===== src/rtl/ahb_sram_pkg.sv =====
// Shared AHB encodings and controller state type for the SRAM controller.
package ahb_sram_pkg;

    localparam logic [1:0] HTRANS_IDLE   = 2'b00;
    localparam logic [1:0] HTRANS_BUSY   = 2'b01;
    localparam logic [1:0] HTRANS_NONSEQ = 2'b10;
    localparam logic [1:0] HTRANS_SEQ    = 2'b11;

    localparam logic [2:0] HSIZE_BYTE  = 3'd0;
    localparam logic [2:0] HSIZE_HALF  = 3'd1;
    localparam logic [2:0] HSIZE_WORD  = 3'd2;
    localparam logic [2:0] HSIZE_DWORD = 3'd3;

    localparam logic HRESP_OKAY  = 1'b0;
    localparam logic HRESP_ERROR = 1'b1;

    typedef enum logic [2:0] {
        ST_IDLE = 3'd0,
        ST_WR   = 3'd1,
        ST_RD   = 3'd2,
        ST_ERR1 = 3'd3,
        ST_ERR2 = 3'd4
    } state_t;

    // A transfer carries an address phase only for NONSEQ and SEQ.
    function automatic logic trans_active(input logic [1:0] htrans);
        return (htrans == HTRANS_NONSEQ) || (htrans == HTRANS_SEQ);
    endfunction

endpackage


===== src/rtl/ahb_sram_lane_dec.sv =====
// Byte-lane decoder: turns (size, low address bits) into an active-low lane mask.
// Callers guarantee size <= LB and an address aligned to the size.
module ahb_sram_lane_dec #(
    parameter int LANES = 4,
    parameter int LB    = 2
)(
    input  logic [2:0]       hsize_i,
    input  logic [LB-1:0]    addr_i,
    output logic [LANES-1:0] lane_n_o
);
    localparam int CW = LB + 2;

    logic [CW-1:0] first;
    logic [CW-1:0] span;

    assign first = CW'(addr_i);
    assign span  = CW'(1) << hsize_i;

    // A lane is enabled when it falls inside [first, first + span).
    for (genvar gi = 0; gi < LANES; gi++) begin : g_lane
        assign lane_n_o[gi] = !((CW'(gi) >= first) && (CW'(gi) < first + span));
    end

endmodule


===== src/rtl/ahb_sram_ctrl.sv =====
// AHB-Lite slave in front of a multi-bank, byte-laned single-port SRAM.
// Optional feature macro AHB_SRAM_ERR_EN: when defined, illegal transfers
// (oversize, misaligned, out of range) get a two-cycle ERROR response;
// when undefined they are coerced into legal accesses and hresp stays OKAY.
module ahb_sram_ctrl
    import ahb_sram_pkg::*;
#(
    parameter int DATA_W  = 32,
    parameter int ADDR_W  = 16,
    parameter int NBANK   = 2,
    parameter int RD_WAIT = 0,
    localparam int LANES  = DATA_W / 8,
    localparam int LB     = $clog2(LANES),
    localparam int BB     = $clog2(NBANK),
    localparam int SA_W   = ADDR_W - BB - LB
)(
    input  logic                      hclk,
    input  logic                      hrstn,
    input  logic                      hsel,
    input  logic                      hready_in,
    input  logic [1:0]                htrans,
    input  logic [2:0]                hsize,
    input  logic [2:0]                hburst,
    input  logic                      hwrite,
    input  logic [31:0]               haddr,
    input  logic [DATA_W-1:0]         hwdata,
    output logic                      hready_out,
    output logic                      hresp,
    output logic [DATA_W-1:0]         hrdata,
    output logic [NBANK*LANES-1:0]    bank_csn,
    output logic                      sram_we,
    output logic [SA_W-1:0]           sram_addr,
    output logic [DATA_W-1:0]         sram_wdata,
    input  logic [NBANK*LANES*8-1:0]  sram_q
);
    localparam int BW = (BB > 0) ? BB : 1;

    state_t              state_q, state_d;
    logic [1:0]          cnt_q, cnt_d;
    logic [ADDR_W-1:0]   addr_q;
    logic [2:0]          size_q;
    logic [DATA_W-1:0]   hrdata_q;

    logic                accept, illegal, take, csn_act, rd_last;
    logic [2:0]          size_eff;
    logic [ADDR_W-1:0]   addr_eff;
    logic [BW-1:0]       bank_sel;
    logic [LANES-1:0]    lane_n;
    logic [DATA_W-1:0]   bank_q [NBANK];
    logic [DATA_W-1:0]   rd_slice;
    logic                unused_inputs;

    // Bursts are handled beat by beat; hburst carries no information here.
    assign unused_inputs = ^{hburst, haddr};

    assign accept = hsel && hready_in && trans_active(htrans);

    // Clamp size to the bus width and force alignment; a no-op for legal transfers.
    assign size_eff = (hsize > 3'(LB)) ? 3'(LB) : hsize;
    assign addr_eff = haddr[ADDR_W-1:0] & ~ADDR_W'((32'd1 << size_eff) - 32'd1);

`ifdef AHB_SRAM_ERR_EN
    logic misalign;
    assign misalign = |(haddr[2:0] & ~(3'b111 << hsize));
    assign illegal  = (hsize > 3'(LB)) || misalign || ((haddr >> ADDR_W) != 32'd0);
`else
    assign illegal  = 1'b0;
`endif

    // State, wait counter and the registered address phase.
    always_ff @(posedge hclk or negedge hrstn) begin
        if (!hrstn) begin
            state_q  <= ST_IDLE;
            cnt_q    <= 2'd0;
            addr_q   <= '0;
            size_q   <= 3'd0;
            hrdata_q <= '0;
        end else begin
            state_q <= state_d;
            cnt_q   <= cnt_d;
            if (take && accept) begin
                addr_q <= addr_eff;
                size_q <= size_eff;
            end
            if (rd_last) begin
                hrdata_q <= rd_slice;
            end
        end
    end

    // Data-phase outputs and next state; take marks a cycle that can accept.
    always_comb begin
        state_d    = state_q;
        cnt_d      = cnt_q;
        hready_out = 1'b1;
        hresp      = HRESP_OKAY;
        sram_we    = 1'b0;
        csn_act    = 1'b0;
        rd_last    = 1'b0;
        take       = 1'b0;
        case (state_q)
            ST_IDLE: take = 1'b1;
            ST_WR: begin
                csn_act = 1'b1;
                sram_we = 1'b1;
                take    = 1'b1;
            end
            ST_RD: begin
                csn_act = 1'b1;
                if (cnt_q == 2'(RD_WAIT)) begin
                    rd_last = 1'b1;
                    take    = 1'b1;
                end else begin
                    hready_out = 1'b0;
                    cnt_d      = cnt_q + 2'd1;
                end
            end
`ifdef AHB_SRAM_ERR_EN
            ST_ERR1: begin
                hresp      = HRESP_ERROR;
                hready_out = 1'b0;
                state_d    = ST_ERR2;
            end
            ST_ERR2: begin
                hresp = HRESP_ERROR;
                take  = 1'b1;
            end
`endif
            default: state_d = ST_IDLE;
        endcase
        if (take) begin
            cnt_d = 2'd0;
            if (!accept) begin
                state_d = ST_IDLE;
            end else if (illegal) begin
                state_d = ST_ERR1;
            end else if (hwrite) begin
                state_d = ST_WR;
            end else begin
                state_d = ST_RD;
            end
        end
    end

    if (BB > 0) begin : g_bank
        assign bank_sel = addr_q[ADDR_W-1 -: BW];
    end else begin : g_one_bank
        assign bank_sel = '0;
    end

    ahb_sram_lane_dec #(
        .LANES (LANES),
        .LB    (LB)
    ) u_lane_dec (
        .hsize_i  (size_q),
        .addr_i   (addr_q[LB-1:0]),
        .lane_n_o (lane_n)
    );

    for (genvar gi = 0; gi < NBANK; gi++) begin : g_bank_io
        assign bank_csn[gi*LANES +: LANES] = (csn_act && (bank_sel == BW'(gi))) ? lane_n : '1;
        assign bank_q[gi] = sram_q[gi*DATA_W +: DATA_W];
    end

    assign rd_slice   = bank_q[bank_sel];
    assign hrdata     = rd_last ? rd_slice : hrdata_q;
    assign sram_addr  = addr_q[ADDR_W-BB-1:LB];
    assign sram_wdata = hwdata;

endmodule


===== config.mk =====
export PLATFORM = asap7
export DESIGN_NAME = ahb_sram_ctrl
export DESIGN_NICKNAME = d
export VERILOG_FILES = /design/src/rtl/ahb_sram_pkg.sv /design/src/rtl/ahb_sram_lane_dec.sv /design/src/rtl/ahb_sram_ctrl.sv
export SDC_FILE = /design/constraint.sdc
export NUM_CORES = 1
export LEC_CHECK = 0
export ABC_AREA = 1
export BUFFER_PORTS_ARGS = -buffer_cell BUFx4_ASAP7_75t_R
export CORE_AREA = 1 1 11.2 11.4
export CORNER = BC
export DETAILED_ROUTE_END_ITERATION = 10
export DIE_AREA = 0 0 12.2 12.4
export GPL_TIMING_DRIVEN = 0
export PLACE_DENSITY = 0.85
export RECOVER_POWER = 50
export SETUP_SLACK_MARGIN = 2.0
export SLEW_MARGIN = 5
export SYNTH_ARGS = -nofsm -noshare
export SYNTH_HDL_FRONTEND = slang
export SYNTH_SLANG_ARGS = --single-unit

===== constraint.sdc =====
# times in ps, capacitances in fF
create_clock -name hclk -period 340 [get_ports hclk]
set_input_delay 68 -clock hclk [delete_from_list [all_inputs] [get_ports hclk]]
set_output_delay 68 -clock hclk [all_outputs]
set_load 3 [all_outputs]

==> Word level (Yosys, flattened, before mapping) <==
Cells that the tools add are included.
{ "op_classes": {"add_sub_neg": 3, "multipliers": 0, "div_mod_pow": 0, "n_lt_le_gt_ge": 10, "eq_ne": 6, "shifts": 2, "n_mux": 20, "bitwise": 4, "n_reduce_logical": 21} }
{ "ops": {"columns": ["op", "n"], "rows": [
  ["$mux 32", 4],
  ["$and 16x16->16", 1],
  ["$not 16->16", 1],
  ["$shl 1x3->16 const A", 1],
  ["$sub 16x1->16 const B", 1],
  ["$mux 2", 5],
  ["$logic_and 1x1->1", 9],
  ["$mux 3", 3],
  ["$lt 1x4->1 const A", 2],
  ["$lt 2x4->1 const A", 2],
  ["$mux 4", 2],
  ["$mux 1", 5],
  ["$add 2x4->4", 1],
  ["$eq 2x2->1 const B", 2],
  ["$ge 1x2->1 const A", 2],
  ["$ge 2x2->1 const A", 2],
  ["$logic_not 1->1", 4],
  ["$reduce_or 2->1", 2],
  ["$shl 1x3->4 const A", 1],
  ["$eq 3x1->1 const B", 1],
  ["$eq 3x2->1 const B", 1],
  ["$gt 3x2->1 const B", 1],
  ["$logic_not 3->1", 1],
  ["$reduce_or 3->1", 1],
  ["other kinds (11)", 11]
]} }
{ "word_totals": {"register_bits": 56, "latchBits": 0, "mem_bits_rw": 0, "rom_bits": 0, "input_bits": 141, "out_inout_bits": 88, "elab_cells": 71, "memories": 0} }

==> Depth between registers and ports, before layout <==
Gate-level depths: netlist of the first run.
{ "depth": {"word_depth": 6, "mapped_depth": 6, "depth_no_buf": 5} }

==> Modules after synthesis <==
A second synthesis of the first run with hierarchy kept.
{ "unflattened": {"hier_cells": 422, "hier_area_um2": 52.430} }
{ "modules_own_cells": {"columns": ["mod", "n_inst", "cells_per_inst", "area_each_um2", "seq_area_each_um2"], "rows": [
  ["ahb_sram_ctrl", 1, 401, 50.330, 20.470],
  ["ahb_sram_lane_dec", 1, 21, 2.100, 0.000]
]} }

==> Worst setup path after synthesis of the first run <==
OpenSTA, ideal clock, no wires.
{ "synth_timing": {"kind": "register -> output", "startpoint": "reg state_q[1]", "endpoint": "out hrdata[23]", "t_arrival_ps": 152.2, "required_ps": 272.0, "path_slack_ps": 119.8, "path_stages_with_launch": 7, "path_buffers": 1, "path_cell_list": "DFFASRHQNx1 > INVx2 > NAND2x2 > NOR2x2 > BUFx4f > NOR2x1 > AO21x2"} }
{ "synth_between": {"elab_chain_len": 3} }
{ "synth_lines": {"columns": ["item", "line_no", "text"], "rows": [
  ["from (decl)", "ahb_sram_ctrl.sv:38", "state_t state_q, state_d;"],
  ["from (signal assigned)", "ahb_sram_ctrl.sv:79", "state_q <= state_d;"],
  ["$eq 3x2->1", "ahb_sram_ctrl.sv:101", "case (state_q)"],
  ["$mux 1", "ahb_sram_ctrl.sv:101", null],
  ["$mux 32", null, null],
  ["to (decl)", "ahb_sram_ctrl.sv:29", "output logic [DATA_W-1:0] hrdata,"]
]} }
Every way passes these cells.

==> Worst setup path in the final report of the first run <==
{ "layout_timing": {"startpoint": "reg state_q[1]", "endpoint": "out hrdata[24]"} }
The elaborated chain is that of the path after synthesis.

==> results of run 1 <==
[cells by family (layout without fill, tap and decap cells)]
| family | after synthesis | after routing |
|---|---|---|
| other cells | 2 | 55 |
| xor+xnor | 1 | 1 |
| simple gates | 130 | 130 |
| compound gates | 90 | 90 |
| flops | 54 | 54 |
| buf+inv | 128 | 311 |
[cell type report]
cell class / instances / area (um^2) / share of cell area, %
buffer: 67 / 5.22 / 7.05
clock buffer: 6 / 0.598 / 0.807
clock inverter: 2 / 0.175 / 0.236
inverter: 61 / 2.70 / 3.64
multi-input combinational: 221 / 22.4 / 30.3
sequential: 54 / 20.5 / 27.6
tap: 76 / 2.22 / 2.99
tie: 55 / 2.41 / 3.25
timing repair buffer: 175 / 17.8 / 24.1
[synth_stat cells (3+ instances only)]
library cell  number  share of area (%)
AO21x1            25                4.3
AO21x2             8                1.6
BUFx2             58                8.3
BUFx3              4               0.69
BUFx6f             3               0.86
DFFASRHQNx1       54                 40
INVx1             58                5.0
INVx2              3               0.34
NAND2x1           65                 11
NAND3x1           18                5.7
NOR2x1            38                6.5
OA21x2            33                6.6
OAI21x1           21                4.8
[cell usage in the layout (no fill, tap or decap), types with 2 or more instances in the layout]
cell type,synthesis,routed
BUFx2,58,66
AO21x1,25,25
INVx2,3,2
BUFx4f,2,2
AND2x2,2,2
NAND3x1,18,18
DFFASRHQNx1,54,54
AO21x2,8,8
OA21x2,33,33
BUFx3,4,2
BUFx4,0,174
INVx1,58,59
NOR3x1,2,2
AND3x1,2,2
NAND2x1,65,65
TIEHIx1,1,54
OAI21x1,21,21
BUFx6f,3,3
NOR2x1,38,38
OAI22x1,2,2
NAND2x2,2,2
[path summary, 6_finish.rpt]
check | start | endpoint | slack [ps] | depth (start not counted)
min in group asynchronous | hrstn | hrdata_q[18] | 49 | 1
worst max-delay path | state_q[1] | hrdata[24] | 30 | 7
max in group asynchronous | hrstn | addr_q[10] | 244 | 1
worst max register to register | state_q[1] | hrdata_q[24] | 153 | 6
worst min-delay path | hwrite | state_q[1] | 29 | 2
worst min register to register | addr_q[3] | addr_q[3] | 45 | 3
[worst max-delay path, stage by stage, from the launching register on]
cell and delay (ps):
DFFASRHQNx1 55, INVx1 24, NAND2x2 14, NOR2x2 24, BUFx4f 26, NOR2x1 10, AO21x2 19, BUFx4 20
[routing by layer]
layer	vias up	global-route usage, %
M1	1614	-
M2	2080	19.2
M3	303	18.3
M4	123	4.11
M5	2	4.21
M6	2	0
M7	-	0
[registers in the layout, indices dropped and copies added, names as in the netlist]
signal	flops
state_q	2
cnt_q	2
size_q	2
addr_q	16
hrdata_q	32
[power groups by stage]
stage,Clock (mW),Sequential (mW),Combinational (mW)
4_1_cts,0.125,0.279,0.412
3_5_place_dp,0,0.286,0.411
3_3_place_gp,0,0.285,0.408
6_report,0.124,0.279,0.410
2_1_floorplan,0,0.284,0.253
5_1_grt,0.131,0.282,0.427
==> impl_metrics.tcl, run 1 <==
set metrics [dict create \
    p_sw_share_pct 35.6 \
    utilization_pct 71.1 \
    dp_slack_ps 91.0 \
    synth_compound_area_share_pct 18.2 \
    synth_area_um2 50.9 \
    power_mw 0.813 \
    synth_comb_area_leader "simple AND/OR/NAND/NOR gates" \
    fin_crit_sh_pct 91.1 \
    ios 229 \
    final_nets 781 \
    drv_cap 0 \
    start_util_pct 48.9 \
    synth_xor_area_share_pct 0.315 \
    power_frac_seq_pct 34.4 \
    antenna_left 0 \
    place_hpwl_um 980 \
    synthAdderAreaFrac_pct 0 \
    slew_headroom_pct 39.4 \
    area_growth_pct 45.3 \
    setup_tns_ps 0 \
    overflow 0 \
    leakagePower_nw 40.4 \
    grt_first_pass_wirelength_mm 1.84 \
    ir_worst_vdd_mv 4.13 \
    clockPowerShare_pct 15.2 \
    cts.sinks 54 \
    cts.clk_slew.worst_paths_ps 37 \
    cts_buffers 5 \
    die_h_um 12.4 \
    fillers 556 \
    final_cell_count_no_fill 717 \
    rows 38 \
    post_route_cells_drive_above_1_share_pct 46.6 \
    via_count 4124 \
    synth_cell_types 24 \
    whs_ps 29.1 \
    crit_required_ps 272 \
    period_minus_slack_ps 310 \
    hold_path.class "input port to flip-flop" \
    synth-seq-cells 54 \
    wl_mm 1.16 \
    critPathCaptureType "output port" \
    grt_usage_pct 9.27 \
    synthArstFlopShare_pct 100 \
    cp.arrival_ps 242 \
    cp_max_fo 10 \
    grt_max_degree 55 \
    wl_m2_um 389 \
    fin_skew_ps 5.73 \
    synth-main-ff-cell "DFFASRHQNx1" \
    syn_inst 405 \
    portBuffers 175 \
    rsz0062_at_grt "false" \
    dr.first_iter.drc_count 40 \
    final_area_um2 74.0 \
    cts_tree "built" \
    yosysWarnings 1 \
    cp-start-kind "flip-flop" \
    wl_m4_um 138 \
    powerDensity_nw_per_um2 11000 \
    h-tree-depth 2 \
    gp_congestion 0.535 \
    hold_buffers 0 \
    maxSlewViolCount 0 \
    wl_m3_um 525 \
    die_x_um 12.2 \
    postCtsSetupBuffers 0 \
    timing_worst_setup_path_type "flip-flop to output port" \
    cts_buffer_depth 2 \
    setup_ws_ps 30.2 \
    hold_viol 0 \
    core-area_um2 104 \
    first_pass_iters 2 \
    power_switching_mw 0.289 \
    comb_power_share_pct 50.4 \
    clkLatencyLatePin_ps 44 \
    worstMarginPinSlew_ps 194 \
    drc 0 \
    p_int_mw 0.524 \
    seq_area_frac_synth_pct 40.2 \
    place_area_um2 73.3 \
    dp_cells 709 \
    status "finished clean" \
    finalSetupViolations 0 \
    syn_avg_cell_area_um2 0.126 \
    fmax_mhz 3230 \
    ctsRootBufferMaster "BUFx2" \
    drt-wirelength-per-cell_um 1.61 \
    vias_per_cell 5.75 \
    grt_pass1_vias 4199 \
    antennaDiodeCount 0 \
    yosys.area_share.simple_pct 25.5 \
    cts_resized 0 \
    dieArea_um2 151 \
]
(Power assumes the default switching activity.)
==> inputs of run 2 (changes only) <==
PLACE_DENSITY = 0.87   (was 0.85)
==> run 2 against run 1 <==
Effect of this change: clock power is 16% lower; largest power group unchanged; via count is 0.61% lower; clock skew is 1.5 ps lower; final area is 0.24% lower; critical path depth stayed put; sequential power hardly changed; sequential share of layout area is 0.065 points higher; core utilization is 0.17 points lower; maximum frequency is 0.59% higher; clock-buffer cell count stayed put; global-route usage is 0.46 points higher; combinational power hardly changed.
==> impl_metrics.tcl, run 2 (same netlist as run 1, synthesis figures left out) <==
set metrics [dict create \
    place_hpwl_mm 1.01 \
    powerDensity_nw_per_um2 10800 \
    rows 38 \
    cts.clk_slew.worst_paths_ps 34 \
    final_nets 781 \
    fin_crit_sh_pct 90.6 \
    drc 0 \
    vias_per_cell 5.72 \
    whs_ps 30.1 \
    antennaDiodeCount 0 \
    ctsRootBufferMaster "BUFx2" \
    status "finished clean" \
    drv_cap 0 \
    post_route_cells_drive_above_1_share_pct 46.6 \
    most-common-layout-cells "BUFx4 (174), BUFx2 (67), NAND2x1 (65), INVx1 (59)" \
    grt_usage_pct 9.73 \
    cts_tree "built" \
    final_cell_count_no_fill 717 \
    overflow 0 \
    fmax_mhz 3250 \
    cts_buffers 5 \
    wl_mm 1.19 \
    core-area_um2 104 \
    comb_power_share_pct 51.7 \
    grt_max_degree 55 \
    p_int_mw 0.507 \
    clkLatencyLatePin_ps 43 \
    dr.first_iter.drc_count 58 \
    hold_path.class "input port to flip-flop" \
    cp-start-kind "flip-flop" \
    rsz0062_at_grt "false" \
    start_util_pct 48.9 \
    ir_worst_vdd_mv 4.09 \
    hold_buffers 0 \
    crit_required_ps 272 \
    hold_viol 0 \
    dp_cells 709 \
    slew_headroom_pct 34.0 \
    top_regs "hrdata_q x32, addr_q x16" \
    largest-register "hrdata_q" \
    maxSlewViolCount 0 \
    power_frac_seq_pct 35.2 \
    cp.arrival_ps 240 \
    cts.sinks 54 \
    first_pass_iters 4 \
    postCtsSetupBuffers 0 \
    largest_register_ffs 32 \
    critPathCaptureType "output port" \
    p_sw_share_pct 36.2 \
    antenna_left 0 \
    cts_buffer_depth 2 \
    leakagePower_nw 40.2 \
    power_switching_mw 0.288 \
    period_minus_slack_ps 308 \
    ios 229 \
    via_count 4099 \
    die_x_um 12.2 \
    timing_worst_setup_path_type "flip-flop to output port" \
    grt_pass1_vias 4317 \
    finalSetupViolations 0 \
    h-tree-depth 2 \
    fillers 577 \
    gp_congestion 0.535 \
    cts_resized 0 \
    power_mw 0.794 \
    worstMarginPinSlew_ps 211 \
    dieArea_um2 151 \
    portBuffers 175 \
    clockPowerShare_pct 13.1 \
    cp_max_fo 10 \
    layout_commonest_cell "BUFx4" \
    grt_first_pass_wirelength_mm 1.92 \
    die_h_um 12.4 \
    setup_tns_ps 0 \
    utilization_pct 70.9 \
    drt-wirelength-per-cell_um 1.65 \
    fin_skew_ps 4.28 \
    area_growth_pct 45.0 \
]
run 2: cell count changes in the layout (fill, tap and decap cells not counted):
cell and delta:
INVx5 -1, BUFx12 -1, BUFx2 +1, INVx4 +1
run 2: cell type report:
class,count,area (um^2),share of cell area [%]
clock inverters,2,0.160,0.217
inverters,61,2.70,3.65
well taps,76,2.22,3.00
repair buffers,175,17.8,24.1
clock buffers,6,0.437,0.592
plain buffers,67,5.22,7.07
tie cells,55,2.41,3.26
multi-input cells,221,22.4,30.4
flip-flops and latches,54,20.5,27.7
run 2: stage by stage:
step / instance area, um^2 / setup slack (ps)
3_3_place_gp: 73.3 / 93.7
5_1_grt: 73.9 / 20.2
2_1_floorplan: 53.3 / 120
3_5_place_dp: 73.3 / 91.5
6_report: 73.9 / 32.0
4_1_cts: 73.9 / 37.6
run 2: final timing paths:
kind                             from  slack, ps  cells past startpoint      endpoint
setup / recovery           state_q[1]         32                      7    hrdata[29]
hold / removal                 hwrite         30                      2    state_q[1]
setup reg to reg           state_q[1]        155                      5  hrdata_q[16]
hold reg to reg            addr_q[13]         45                      3    addr_q[13]
max in group asynchronous       hrstn        238                      1   hrdata_q[2]
min in group asynchronous       hrstn         43                      1  hrdata_q[15]
run 2: critical path, stage by stage, from the launching register on:
cell         delay [ps]
DFFASRHQNx1          55
INVx1                24
NAND2x2              15
NOR2x2               24
BUFx4f               25
NOR2x1                9
AO21x2               20
BUFx4                20
run 2: power by group through the flow:
stage / sequential, mW / combinational (mW) / clock, mW
after floorplan: 0.284 / 0.253 / 0
after global placement: 0.285 / 0.408 / 0
after detailed placement: 0.286 / 0.412 / 0
after CTS: 0.280 / 0.413 / 0.107
after global routing: 0.282 / 0.427 / 0.113
final: 0.280 / 0.410 / 0.104
run 2: layer usage:
layer | vias to the layer above | wire [um] | GRT usage (%)
M3 | 309 | 574 | 20.2
M2 | 2053 | 371 | 19.1
M1 | 1614 | - | -
M7 | - | 0 | 0
M5 | 0 | 94 | 4.34
M4 | 123 | 145 | 4.13
M6 | 0 | 0 | 0
==> inputs of run 3 (changes only) <==
--- a/config.mk
+++ b/config.mk
@@ -13,5 +13,5 @@
 export DIE_AREA = 0 0 12.2 12.4
 export GPL_TIMING_DRIVEN = 0
-export PLACE_DENSITY = 0.87
+export PLACE_DENSITY = 0.93
 export RECOVER_POWER = 50
 export SETUP_SLACK_MARGIN = 2.0
==> constraint.sdc (replaced) <==
# times in ps, capacitances in fF
create_clock -name hclk -period 340 [get_ports hclk]
set_input_delay 68 -clock hclk [delete_from_list [all_inputs] [get_ports hclk]]
set_output_delay 68 -clock hclk [all_outputs]
set_load 10 [all_outputs]
==> run 3 against run 2 <==
Effect of this change: maximum frequency fell by 2.2%; power up 21%; non-clock buffer count did not move; critical path type unchanged; largest cell class is now multi-input combinational cells; largest power group unchanged; highest routed layer unchanged.
==> impl_metrics.tcl, run 3 (same netlist as run 1, synthesis figures left out) <==
set metrics [dict create \
    largest_register_ffs 32 \
    antenna_left 0 \
    cts_buffer_depth 2 \
    p_int_mw 0.527 \
    top_regs "hrdata_q x32, addr_q x16" \
    timing_worst_setup_path_type "flip-flop to output port" \
    wl_mm 1.18 \
    powerDensity_nw_per_um2 13100 \
    grt_max_degree 55 \
    fillers 561 \
    place_hpwl_mm 1.03 \
    cp.arrival_ps 247 \
    dieArea_um2 151 \
    power_frac_seq_pct 29.2 \
    cp-start-kind "flip-flop" \
    gp_congestion 0.531 \
    critPathLaunch "state_q[1]" \
    setup_tns_ps 0 \
    crit_slowest_cell "DFFASRHQNx1" \
    crit_required_ps 272 \
    leakagePower_nw 39.4 \
    vias_per_cell 5.68 \
    ir_worst_vdd_mv 5.89 \
    cts_buffers 5 \
    start_util_pct 48.9 \
    hold_viol 0 \
    die_x_um 12.2 \
    core-area_um2 104 \
    cts.sinks 54 \
    layout_commonest_cell "BUFx4" \
    grt_usage_pct 9.61 \
    final_nets 781 \
    p_sw_share_pct 45.0 \
    cts_resized 0 \
    fin_crit_sh_pct 92.7 \
    post_route_cells_drive_above_1_share_pct 46.6 \
    fmax_mhz 3170 \
    grt_pass1_vias 4307 \
    grt_first_pass_wirelength_mm 1.90 \
    maxSlewViolCount 0 \
    cp_max_fo 10 \
    portBuffers 175 \
    rows 38 \
    cts_tree "built" \
    ctsRootBufferMaster "BUFx2" \
    drv_cap 0 \
    slowest_delay_ps 55 \
    largest-register "hrdata_q" \
    dr.first_iter.drc_count 60 \
    rsz0062_at_grt "false" \
    hold_buffers 0 \
    via_count 4076 \
    multi_input_area_um2 22.4 \
    critPathCaptureType "output port" \
    h-tree-depth 2 \
    clkLatencyLatePin_ps 43 \
    path_cells "INVx1 -> NAND2x2 -> NOR2x2 -> BUFx4f -> NOR2x1 -> AO21x2 -> BUFx4" \
    die_h_um 12.4 \
    period_minus_slack_ps 315 \
    hold_path.class "input port to flip-flop" \
    ios 229 \
    rr_startpoint "state_q[1]" \
    layout.area.seq_um2 20.5 \
    status "finished clean" \
    overflow 0 \
    fin_skew_ps 4.26 \
    first_pass_iters 3 \
    power_mw 0.957 \
    area_growth_pct 43.6 \
    cts.clk_slew.worst_paths_ps 36 \
    drc 0 \
    worstMarginPinSlew_ps 201 \
    clockPowerShare_pct 13.1 \
    power_switching_mw 0.431 \
    min_from "hwrite" \
    antennaDiodeCount 0 \
    postCtsSetupBuffers 0 \
    most-common-layout-cells "BUFx4 (143), BUFx2 (97), NAND2x1 (65), INVx1 (59)" \
    drt-wirelength-per-cell_um 1.65 \
    comb_power_share_pct 57.7 \
    finalSetupViolations 0 \
    slew_headroom_pct 37.3 \
]
-- run 3: layout make-up --
cell class / instances / area share [%]
multi-input cells: 221 / 30.6
clock inverters: 1 / 0.139
well taps: 76 / 3.03
tie cells: 55 / 3.29
repair buffers: 175 / 23.1
inverters: 61 / 3.69
plain buffers: 67 / 7.13
clock buffers: 7 / 0.976
flip-flops and latches: 54 / 28.0
-- run 3: metrics by stage --
| stage | utilization (%) | worst slack (ps) | area (um^2) | hold WS (ps) | std cells |
|---|---|---|---|---|---|
| floorplan | - | 104 | 53.3 | 43.1 | 458 |
| global placement | 70.4 | 86.8 | 73.3 | 44.1 | 709 |
| detailed placement | 70.4 | 84.0 | 73.3 | 44.7 | 709 |
| CTS | 71.2 | 30.8 | 74.2 | 29.2 | 717 |
| global route | 70.3 | 12.9 | 73.2 | 25.7 | 717 |
| finish | 70.3 | 24.9 | 73.2 | 30.4 | 717 |
-- run 3: layer usage --
metal / track usage (%) / routed length, um / vias to the layer above
M3: 20.5 / 567 / 309
M7: 0 / 0 / -
M6: 0 / 0 / 0
M1: - / - / 1614
M4: 4.76 / 163 / 125
M2: 17.6 / 347 / 2028
M5: 4.43 / 107 / 0
-- run 3: path summary, 6_finish.rpt --
path,to,slack (ps),depth (start not counted)
min,state_q[1],30,2
min reg2reg,addr_q[12],46,3
min in group asynchronous,hrdata_q[20],45,1
max,hrdata[24],25,7
max in group asynchronous,addr_q[0],241,1
max reg2reg,hrdata_q[24],153,6
-- run 3: worst max-delay path: cells and delay by family (launching register included) --
family                 cells  cell delay (ps)
and+or+nand+nor            3               48
buffers and inverters      3               75
DFF                        1               55
AOI/OAI and AO/OA          1               20
-- run 3: power by group through the flow --
stage	registers, mW	logic, mW	clock network, mW
after floorplan	0.284	0.397	0
after global placement	0.285	0.554	0
after detailed placement	0.286	0.559	0
after CTS	0.279	0.560	0.128
after global routing	0.282	0.569	0.134
final	0.279	0.552	0.126
